==> config.mk <==
export PLATFORM = asap7
export DESIGN_NAME = volume_register
export DESIGN_NICKNAME = d
export VERILOG_FILES = /design/src/rtl/volume_pkg.sv /design/src/rtl/button_edge.sv /design/src/rtl/volume_register.sv
export SDC_FILE = /design/constraint.sdc
export NUM_CORES = 1
export LEC_CHECK = 0
export BUFFER_PORTS_ARGS = -buffer_cell BUFx2_ASAP7_75t_R
export CAP_MARGIN = 20
export CORE_AREA = 1 1 5.1 5.3
export CORNER = TC
export CTS_CLUSTER_DIAMETER = 30
export DETAILED_ROUTE_END_ITERATION = 8
export DIE_AREA = 0 0 6.1 6.3
export PLACE_DENSITY = 0.72
export SYNTH_ARGS = -nofsm -noshare
export SYNTH_HDL_FRONTEND = slang
export SYNTH_SLANG_ARGS = --single-unit
==> constraint.sdc <==
# times in ps, capacitances in fF
create_clock -name Clk -period 430 [get_ports Clk]
set_input_delay 43 -clock Clk [delete_from_list [all_inputs] [get_ports Clk]]
set_output_delay 43 -clock Clk [all_outputs]
set_load 5 [all_outputs]
==> src/rtl/volume_pkg.sv <==
// rtl/volume_pkg.sv - shared volume types, limits and gain conversion
package volume_pkg;

  localparam int VOL_W = 4;

  typedef logic [VOL_W-1:0] vol_t;

  localparam vol_t MAX_VOL = 4'd15;
  localparam vol_t MIN_VOL = 4'd0;

  // Duplicating the nibble gives level * 17, spanning 0x00..0xFF exactly.
  function automatic logic [2*VOL_W-1:0] vol_to_gain(vol_t v);
    return {v, v};
  endfunction

endpackage

==> src/rtl/button_edge.sv <==
// rtl/button_edge.sv - button rise detector with optional hold auto-repeat (VOL_AUTOREPEAT_EN)
module button_edge
`ifdef VOL_AUTOREPEAT_EN
#(
  parameter int unsigned REPEAT_CYCLES = 4
)
`endif
(
  input  logic clk,
  input  logic resetn,
  input  logic btn,
`ifdef VOL_AUTOREPEAT_EN
  input  logic other,
`endif
  output logic step
);

  logic btn_q;
  logic rise;

  assign rise = btn & ~btn_q;

  always_ff @(posedge clk) begin
    if (!resetn) begin
      btn_q <= 1'b0;
    end else begin
      btn_q <= btn;
    end
  end

`ifdef VOL_AUTOREPEAT_EN
  localparam int CNT_W = $clog2(REPEAT_CYCLES + 1);

  logic [CNT_W-1:0] cnt;
  logic             held;
  logic             rpt;

  // cnt counts edges since the last step; zero means no qualifying hold is in
  // progress, so a hold that did not start with a clean rise never repeats.
  assign held = btn & ~other;
  assign rpt  = held & ~rise & (cnt == CNT_W'(REPEAT_CYCLES));

  always_ff @(posedge clk) begin
    if (!resetn || !held) begin
      cnt <= '0;
    end else if (rise || rpt) begin
      cnt <= CNT_W'(1);
    end else if (cnt != '0) begin
      cnt <= cnt + 1'b1;
    end
  end

  assign step = rise | rpt;
`else
  assign step = rise;
`endif

endmodule

==> src/rtl/volume_register.sv <==
// rtl/volume_register.sv - saturating master-volume level with hex and gain outputs
// Optional hold auto-repeat is compiled in with VOL_AUTOREPEAT_EN.
module volume_register
  import volume_pkg::*;
#(
  parameter int unsigned DEFAULT_VOL   = 8,
  parameter int unsigned REPEAT_CYCLES = 4
) (
  input  logic       Clk,
  input  logic       Reset,
  input  logic       Vol_up,
  input  logic       Vol_down,
  output logic [7:0] Data,
  output logic [3:0] hex_vol
);

  if (REPEAT_CYCLES < 2) begin : g_bad_repeat
    $error("REPEAT_CYCLES must be at least 2");
  end

  vol_t level;
  logic up_step;
  logic down_step;

`ifdef VOL_AUTOREPEAT_EN
  button_edge #(.REPEAT_CYCLES(REPEAT_CYCLES)) u_up (
    .clk    (Clk),
    .resetn (Reset),
    .btn    (Vol_up),
    .other  (Vol_down),
    .step   (up_step)
  );

  button_edge #(.REPEAT_CYCLES(REPEAT_CYCLES)) u_down (
    .clk    (Clk),
    .resetn (Reset),
    .btn    (Vol_down),
    .other  (Vol_up),
    .step   (down_step)
  );
`else
  button_edge u_up (
    .clk    (Clk),
    .resetn (Reset),
    .btn    (Vol_up),
    .step   (up_step)
  );

  button_edge u_down (
    .clk    (Clk),
    .resetn (Reset),
    .btn    (Vol_down),
    .step   (down_step)
  );
`endif

  // Opposing steps in the same cycle cancel; limits are checked before the
  // add/subtract so the 4-bit level never wraps.
  always_ff @(posedge Clk) begin
    if (!Reset) begin
      level <= vol_t'(DEFAULT_VOL);
    end else if (up_step && !down_step) begin
      if (level != MAX_VOL) level <= level + 1'b1;
    end else if (down_step && !up_step) begin
      if (level != MIN_VOL) level <= level - 1'b1;
    end
  end

  assign hex_vol = level;
  assign Data    = vol_to_gain(level);

endmodule

==> run metrics, run 1 <==
leak pwr=around 5.9 nW; total number of nets in the final design=slightly below 70; Worst Path Arrival=between 300 and 400 ps; worst-case setup margin in the final layout=150 ps; cell types with the largest area share after synthesis=DFFHQNx1 (29%), BUFx2 (9.5%), NAND2x1 (8.6%); setup bufs post-CTS=0; overall overflow remaining after global route=0; Worst Skew=around 2.3 ps; via count of the first global-routing pass=420; number of clock sinks=6; peak ir drop on the vdd network=around 1.7 mV; total standard cell area after synthesis=roughly 6 um^2; final hold violation count=0; clock latency of the later-clocked register in the worst-skew pair=approximately 37 ps; total power per unit cell area=around 7700 mW/mm^2; cts-stage hold buffer count=0; total DRC errors in the routed layout=0; wire length of the first global-routing pass=between 150 and 200 um; First DRT Iteration DRCs=3; data required time at the worst endpoint=roughly 460 ps; count of standard-cell rows=15; Post-synth top cells=BUFx2 (8), INVx1 (7), DFFHQNx1 (6), NAND2x1 (6), AND2x2 (5); most instantiated library cell after synthesis=BUFx2; post-synthesis average cell area=approximately 0.12 um^2; result of the run=complete, no violations; tightest slew margin relative to the limit=~80%; via total after detailed routing=roughly 460; Core ar.=16.4 um^2; total routing usage reported by global routing=under 10%; DIE AREA=38.4 um^2; number of max-slew violations in the final report=0; shortest period the worst path allows=between 200 and 300 ps; flop and latch count out of synthesis=6; post-route fraction of the period consumed by the critical path=around 65%; Synth warnings=1; worst min-delay path category=in -> reg; Fin Setup TNS=0 ps; library cell with the largest summed area after synthesis=DFFHQNx1; io pins=16; wire length per cell after detailed routing=around 1.2 um; die height=between 6 and 7 um; deepest clock path buffer count=2; clock slew at reported path FFs=~12 ps; final WL=between 100 and 150 um; Primary FF master, synth=DFFHQNx1; RSZ-0062 raised after global routing=false; IO Port Bufs=15; total of max-cap violations=0; crit path kind=reg -> reg; number of inserted diodes=0; placer congestion estimate=0.478; worst-margin pin slew=~62 ps; final setup violation count=0; htree depth=1; post-cts resize count=0; CTS Root Cell=BUFx2; top cell type's share of synthesized area=roughly 29%; Synth async-reset ratio=0%; detailed-placement wirelength estimate=roughly 86 um; Highest Clock Rate=3570 MHz; area delta synth->final=26.3%; share of final-layout standard cells stronger than drive strength 1=approximately 53%; post-detailed-route via-to-cell ratio=between 5 and 6; final antenna-violating net count=0; router iterations before antenna repair=2; number of buffers created by CTS=3; post-place setup slack=146 ps; Setup crit end kind=register; CTS tree=built; maximum number of pins on one net before global-route repair=7; Post-Syn Nets=between 50 and 60; CP Max Fanout=4; width of the die=6.10 um; proportion of synthesized chip area in sequential cells=between 20 and 30%; startpoint kind of the worst setup timing path=register; library cells used by synthesis=18; starting utilization of the core area=37.2%; cells after synthesis=52
state kept, by name, indices dropped and copies added, names as in the netlist:
register      flops
u_up.btn_q        1
hex_vol           4
u_down.btn_q      1
kinds of logic (layout without fill, tap and decap cells):
kind of cell             Yosys count  after routing  synth area share [%]
AO/OA/AOI/OAI                      7              7                  14.6
adder cells (fa/ha/maj)            1              1                  3.34
buffers and inverters             15             25                  14.6
flip-flops                         6              6                  28.6
AND/OR/NAND/NOR                   23             23                  38.9
cell usage in the layout, fill, tap and decap left out:
master | Yosys | routed
BUFx2 | 8 | 18
INVx1 | 7 | 7
NAND2x1 | 6 | 6
DFFHQNx1 | 6 | 6
AND2x2 | 5 | 5
OR4x2 | 3 | 3
OR3x1 | 3 | 3
AND4x2 | 2 | 2
AO21x1 | 2 | 2
OA211x2 | 2 | 2
NOR3x2 | 1 | 1
NOR2x1 | 1 | 1
AND4x1 | 1 | 1
AO211x2 | 1 | 1
AO221x1 | 1 | 1
AND3x1 | 1 | 1
OA21x2 | 1 | 1
FAx1 | 1 | 1
path summary, 6_finish.rpt:
kind / start / endpoint / slack [ps] / depth (start not counted)
setup / recovery: u_down.btn_q / hex_vol[2] / 150 / 8
hold / removal: Vol_down / u_down.btn_q / 30 / 2
setup reg to reg: u_down.btn_q / hex_vol[2] / 150 / 8
hold reg to reg: hex_vol[2] / hex_vol[3] / 75 / 2
per-stage QoR:
| step | instances | hold WS, ps | util [%] | cell area [um^2] | power, mW |
|---|---|---|---|---|---|
| after CTS | 92 | 30.2 | 47.0 | 7.71 | 0.0596 |
| final | 92 | 30.2 | 47.0 | 7.71 | 0.0594 |
| after global placement | 89 | 68.9 | 45.7 | 7.49 | 0.0466 |
| after global routing | 92 | 28.8 | 47.0 | 7.71 | 0.0614 |
| after floorplan | 52 | 44.9 | - | 6.11 | 0.0430 |
| after detailed placement | 89 | 69.4 | 45.7 | 7.49 | 0.0467 |
critical path, cell delays in order, from the launching register on:
cell and delay [ps]:
DFFHQNx1 54, NAND2x1 34, AND2x2 33, INVx1 14, FAx1 34, INVx1 20
OR4x2 42, AO221x1 29, AND3x1 17
power by group:
group	internal (mW)	leakage, nW	switching (mW)
logic	0.00986	4.32	0.0155
clock network	0.00708	0.205	0.00618
registers	0.0189	1.35	0.00190
area by class of cell:
class	count	area, um^2
multi-input combinational	31	3.47
timing repair buffer	15	1.09
inverter	7	0.306
tap	30	0.875
fill	105	8.69
sequential	6	1.75
clock buffer	3	0.219
per-layer routing:
metal / wire (um) / share of wire, % / track usage, % / up-vias
M7: 0 / 0 / 0 / -
M4: 14 / 13 / 3.78 / 9
M3: 53 / 50 / 7.32 / 36
M5: 2 / 1.9 / 0.979 / 0
M1: - / - / - / 187
M6: 0 / 0 / 0 / 0
M2: 34 / 32 / 5.86 / 229
(Power assumes the default switching activity.)
==> run 2, diff against run 1 <==
==> constraint.sdc (replaced) <==
# times in ps, capacitances in fF
create_clock -name Clk -period 270 [get_ports Clk]
set_input_delay 27 -clock Clk [delete_from_list [all_inputs] [get_ports Clk]]
set_output_delay 27 -clock Clk [all_outputs]
set_load 5 [all_outputs]
==> run metrics, run 2 (synthesized netlist as in run 1, its figures left out) <==
router iterations before antenna repair=2 (unchanged); final hold violation count=0 (unchanged); startpoint kind of the worst setup timing path=register (unchanged); wire length of the first global-routing pass=195 um (was 165 um); area delta synth->final=32.9% (was 26.3%); Setup crit end kind=register (unchanged); total power per unit cell area=12000 mW/mm^2 (was 7700 mW/mm^2); via count of the first global-routing pass=489 (was 420); power after layout=0.0976 mW (was 0.0594 mW); length in cells of the worst reg-to-reg path=8 (unchanged); maximum number of pins on one net before global-route repair=7 (unchanged); share of final-layout standard cells stronger than drive strength 1=58.5% (was 53.2%); post-route fraction of the period consumed by the critical path=94.0% (was 65.1%); Critical Path Max Stage Delay=56 ps (was 54 ps); shortest period the worst path allows=254 ps (was 280 ps); tightest slew margin relative to the limit=84.5% (was 80.8%); Worst Skew=1.59 ps (was 2.28 ps); leak pwr=6.47 nW (was 5.88 nW); count of standard-cell rows=15 (unchanged); detailed-placement wirelength estimate=91.2 um (was 85.5 um); CTS Root Cell=BUFx2 (unchanged); IO Port Bufs=15 (unchanged); peak ir drop on the vdd network=2.70 mV (was 1.74 mV); worst reg-to-reg setup slack=16 ps (was 150 ps); total routing usage reported by global routing=4.25% (was 3.64%); clock slew at reported path FFs=13 ps (was 12 ps); RSZ-0062 raised after global routing=false (unchanged); clock latency of the later-clocked register in the worst-skew pair=37 ps (about the same); placer congestion estimate=0.461 (was 0.478); Register Area=1.75 um^2 (unchanged); via total after detailed routing=464 (was 461); result of the run=complete, no violations (unchanged); Filler cells=85 (was 105); die height=6.30 um (unchanged); crit path kind=reg -> reg (unchanged); cts-stage hold buffer count=0 (unchanged); deepest clock path buffer count=2 (unchanged); DIE AREA=38.4 um^2 (unchanged); worst reg2reg path startpoint=u_up.btn_q (was u_down.btn_q); top library cells by usage in the layout, fill and taps aside=BUFx2 (18), NAND2x1 (6), DFFHQNx1 (6) (was BUFx2 (18), INVx1 (7), NAND2x1 (6), DFFHQNx1 (6), AND2x2 (5)); CP Max Fanout=4 (unchanged); total DRC errors in the routed layout=0 (unchanged); CTS tree=built (unchanged); cell area after placement=7.70 um^2 (was 7.49 um^2); post-detailed-route via-to-cell ratio=4.88 (was 5.01); master of the slowest instance on the critical path=DFFHQNx1 (unchanged); final setup violation count=0 (unchanged); Crit path buffers/inverters=2 (unchanged); area used by multi-input combinational logic=3.59 um^2 (was 3.47 um^2); Worst Path Arrival=288 ps (was 313 ps); most common library cell in the layout ignoring fill and taps=BUFx2 (unchanged); total number of nets in the final design=72 (was 69); data required time at the worst endpoint=304 ps (was 463 ps); Fin Setup TNS=0 ps (unchanged); io pins=16 (unchanged); critical path cell sequence=AND2x4 > AND2x4 > INVx1 > FAx1 > INVx1 > OR4x2 > AO221x1 > AND3x1 (was NAND2x1 > AND2x2 > INVx1 > FAx1 > INVx1 > OR4x2 > AO221x1 > AND3x1); capturing element of the worst setup path=hex_vol[2] (unchanged); Stages on worst setup path=8 (unchanged); number of buffers created by CTS=3 (unchanged); total of max-cap violations=0 (unchanged); worst min-delay path category=in -> reg (unchanged); Core ar.=16.4 um^2 (unchanged); number of max-slew violations in the final report=0 (unchanged); starting utilization of the core area=37.2% (unchanged); design area=8.12 um^2 (was 7.71 um^2); Highest Clock Rate=3940 MHz (was 3570 MHz); final antenna-violating net count=0 (unchanged); number of inserted diodes=0 (unchanged); width of the die=6.10 um (unchanged); overall overflow remaining after global route=0 (unchanged); start point of the critical path=u_up.btn_q (was u_down.btn_q); final WL=111 um (was 106 um); wire length per cell after detailed routing=1.17 um (was 1.15 um); flip-flop count of the largest register after layout=4 (unchanged); First DRT Iteration DRCs=7 (was 3); CP top delay family=simple AND/OR/NAND/NOR gates (unchanged); endpoint of the lowest-slack register-to-register path=hex_vol[2] (unchanged); htree depth=1 (unchanged); number of clock sinks=6 (unchanged); worst-margin pin slew=49.6 ps (was 61.5 ps)
[run 2: cell count changes in the layout (fill, tap and decap cells not counted), sizes merged]
cell and change:
BUF +3
[run 2: how the worst min path moves through the flow]
stage | start | to | slack [ps] | cells past startpoint
2_1_floorplan | Reset | hex_vol[2] | 29 | 1
3_3_place_gp | Vol_down | u_down.btn_q | 53 | 2
3_5_place_dp | Vol_down | u_down.btn_q | 53 | 2
4_1_cts | Vol_down | u_down.btn_q | 12 | 2
5_1_grt | Vol_down | u_down.btn_q | 12 | 2
6_report | Vol_down | u_down.btn_q | 13 | 2
[run 2: routing by layer]
layer,routed length [um],vias up,GRT usage [%],part of all wire [%]
M7,0,-,0,0
M6,0,0,0,0
M5,4,0,1.63,3.6
M4,11,13,3.21,9.9
M3,55,25,8.38,50
M2,39,233,7.67,35
M1,-,193,-,-
[run 2: stage by stage]
| stage | setup slack, ps | hold slack (ps) | instances | utilization [%] |
|---|---|---|---|---|
| after floorplan | 3.19 | 28.9 | 52 | - |
| after global placement | 7.40 | 52.7 | 91 | 46.9 |
| after detailed placement | 3.17 | 53.2 | 91 | 46.9 |
| after CTS | 5.23 | 12.2 | 94 | 48.3 |
| after global routing | 6.15 | 11.9 | 95 | 49.5 |
| final | 16.1 | 13.0 | 95 | 49.5 |
[run 2: worst register-to-register path, stage delays in order (launching register included)]
cell and delay, ps:
DFFHQNx1 56, AND2x4 27, AND2x4 23, INVx1 12, FAx1 28, INVx1 18, OR4x2 41, AO221x1 29
AND3x1 17
[run 2: cell type report]
type / instances / share of cell area, %
inverter: 7 / 4.13
tap: 30 / 10.8
multi-input combinational: 31 / 44.2
sequential: 6 / 21.5
timing repair buffer: 18 / 16.7
clock buffer: 3 / 2.69
[run 2: repair_timing]
| item | in CTS | in global routing |
|---|---|---|
| gates resized for setup | 0 | 2 |
| setup buffers | 0 | 1 |
| endpoints found under the setup margin | 0 | 1 |
| endpoints found under the hold margin | 0 | 0 |
[run 2: power by group]
group          internal (mW)  switching (mW)  total [mW]
Clock                 0.0113          0.0100      0.0213
Combinational         0.0177          0.0251      0.0428
Sequential            0.0301         0.00341      0.0335
==> run 3, diff against run 2 <==
--- a/config.mk
+++ b/config.mk
@@ -13,6 +13,7 @@
 export DETAILED_ROUTE_END_ITERATION = 8
 export DIE_AREA = 0 0 6.1 6.3
 export PLACE_DENSITY = 0.72
+export SETUP_SLACK_MARGIN = 40.0
 export SYNTH_ARGS = -nofsm -noshare
 export SYNTH_HDL_FRONTEND = slang
 export SYNTH_SLANG_ARGS = --single-unit
==> run metrics, run 3 (synthesized netlist as in run 1, its figures left out) <==
result of the run=complete, no violations (unchanged); detailed-placement wirelength estimate=94.5 um (was 91.2 um); shortest period the worst path allows=244 ps (was 254 ps); clock share of power=21.3% (was 21.8%); CP top delay family=simple AND/OR/NAND/NOR gates (unchanged); wire length per cell after detailed routing=1.20 um (was 1.17 um); Highest Clock Rate=4090 MHz (was 3940 MHz); starting utilization of the core area=37.2% (unchanged); IO Port Bufs=15 (unchanged); master of the slowest instance on the critical path=DFFHQNx1 (unchanged); worst min-delay path category=in -> reg (unchanged); deepest clock path buffer count=2 (unchanged); switching share of total power=39.3% (was 39.5%); number of clock sinks=6 (unchanged); number of buffers created by CTS=3 (unchanged); tightest slew margin relative to the limit=85.0% (was 84.5%); First DRT Iteration DRCs=20 (was 7); worst-margin pin slew=47.8 ps (was 49.6 ps); logic gate share of total power=44.6% (was 43.9%); smallest hold slack=13.3 ps (was 13.0 ps); total of max-cap violations=0 (unchanged); final WL=116 um (was 111 um); most common library cell in the layout ignoring fill and taps=BUFx2 (unchanged); peak ir drop on the vdd network=3.17 mV (was 2.70 mV); total DRC errors in the routed layout=0 (unchanged); via total after detailed routing=478 (was 464); DIE AREA=38.4 um^2 (unchanged); overall overflow remaining after global route=0 (unchanged); length in cells of the worst reg-to-reg path=8 (unchanged); worst reg2reg path startpoint=u_down.btn_q (was u_up.btn_q); cts-stage hold buffer count=0 (unchanged); endpoint of the lowest-slack register-to-register path=hex_vol[2] (unchanged); share of final-layout standard cells stronger than drive strength 1=62.7% (was 58.5%); worst reg-to-reg setup slack=26 ps (was 16 ps); Worst Skew=2.74 ps (was 1.59 ps); RSZ-0062 raised after global routing=true (was false); io pins=16 (unchanged); leak pwr=6.83 nW (was 6.47 nW); total internal power=0.0597 mW (was 0.0591 mW); data required time at the worst endpoint=301 ps (was 304 ps); total routing usage reported by global routing=4.10% (was 4.25%); number of max-slew violations in the final report=0 (unchanged); via count of the first global-routing pass=465 (was 489); flip-flop count of the largest register after layout=4 (unchanged); post-detailed-route via-to-cell ratio=4.93 (was 4.88); Worst Path Arrival=276 ps (was 288 ps); post-cts resize count=0 (unchanged); Critical Path Max Stage Delay=60 ps (was 56 ps); Core ar.=16.4 um^2 (unchanged); design area=8.38 um^2 (was 8.12 um^2); final hold violation count=0 (unchanged); crit path kind=reg -> reg (unchanged); CTS tree=built (unchanged); critical path cell sequence=NAND2x2 > AND2x4 > INVx3 > FAx1 > INVx1 > OR4x2 > AO221x1 > AND3x1 (was AND2x4 > AND2x4 > INVx1 > FAx1 > INVx1 > OR4x2 > AO221x1 > AND3x1); Setup crit end kind=register (unchanged); worst hold path endpoint=u_up.btn_q (was u_down.btn_q); htree depth=1 (unchanged); maximum number of pins on one net before global-route repair=7 (unchanged); post-route fraction of the period consumed by the critical path=90.5% (was 94.0%); cell area after placement=7.90 um^2 (was 7.70 um^2); startpoint kind of the worst setup timing path=register (unchanged); die height=6.30 um (unchanged); final setup violation count=0 (unchanged); Fin Setup TNS=0 ps (unchanged); Filler cells=110 (was 85); clock slew at reported path FFs=14 ps (was 13 ps); Crit path buffers/inverters=2 (unchanged); total power per unit cell area=11700 mW/mm^2 (was 12000 mW/mm^2); count of standard-cell rows=15 (unchanged); relative contribution of sequential cells to total power=34.1% (was 34.3%); area delta synth->final=37.2% (was 32.9%); final antenna-violating net count=0 (unchanged); Worst Hold Launch=Vol_up (was Vol_down); worst hold path depth=2 (unchanged); power after layout=0.0983 mW (was 0.0976 mW); CTS Root Cell=BUFx2 (unchanged); total number of nets in the final design=74 (was 72); clock latency of the later-clocked register in the worst-skew pair=36 ps (was 37 ps); width of the die=6.10 um (unchanged); top library cells by usage in the layout, fill and taps aside=BUFx2 (18), DFFHQNx1 (6), NAND2x1 (5), BUFx3 (5), INVx1 (4) (was BUFx2 (18), NAND2x1 (6), DFFHQNx1 (6)); wire length of the first global-routing pass=196 um (was 195 um); CP Max Fanout=2 (was 4); placer congestion estimate=0.459 (was 0.461); power spent charging and discharging nets=0.0386 mW (was 0.0385 mW); number of inserted diodes=0 (unchanged); router iterations before antenna repair=3 (was 2)
==> run 3: changes by cell type in the layout (fill, tap and decap cells not counted), sizes merged <==
cell  change
BUF       +2
==> run 3: area by class of cell <==
cell class | instances | area (um^2) | share of cell area (%)
sequential | 6 | 1.75 | 20.9
timing repair buffer | 20 | 1.53 | 18.3
inverter | 7 | 0.365 | 4.35
multi-input combinational | 31 | 3.65 | 43.5
tap | 30 | 0.875 | 10.4
clock buffer | 3 | 0.219 | 2.61
==> run 3: routing by layer <==
metal | part of all wire (%) | global-route usage (%) | vias to the layer above | wire, um
M1 | - | - | 197 | -
M2 | 36 | 7.68 | 238 | 42
M3 | 47 | 7.81 | 33 | 55
M4 | 13 | 3.56 | 10 | 15
M5 | 2.6 | 1.20 | 0 | 3
M6 | 0 | 0 | 0 | 0
M7 | 0 | 0 | - | 0
==> run 3: power groups by stage <==
stage,combinational (mW),sequential (mW),clock (mW)
global route,0.0457,0.0338,0.0222
floorplan,0.0358,0.0337,0
global placement,0.0425,0.0342,0
detailed placement,0.0430,0.0343,0
CTS,0.0442,0.0336,0.0211
finish,0.0439,0.0336,0.0209
==> run 3: metrics by stage <==
step                setup WS, ps  std cells  util (%)
floorplan                   15.0         52         -
finish                      25.6         97      51.1
global placement            21.2         91      48.2
detailed placement          18.3         91      48.2
global route                17.2         97      51.1
CTS                         23.7         97      51.1
==> run 3: worst max path at each step <==
stage          slack [ps]          to    startpoint  depth (start not counted)
2_1_floorplan          15  hex_vol[2]  u_down.btn_q                          8
3_3_place_gp           21  hex_vol[2]    u_up.btn_q                          8
3_5_place_dp           18  hex_vol[2]    u_up.btn_q                          8
4_1_cts                24  hex_vol[2]  u_down.btn_q                          8
5_1_grt                17  hex_vol[2]  u_down.btn_q                          8
6_report               26  hex_vol[2]  u_down.btn_q                          8
==> run 3: repair_timing <==
| action | CTS | global route |
|---|---|---|
| setup endpoints to repair | 1 | 1 |
| setup buffers | 3 | 0 |
| pin swaps | 3 | 1 |
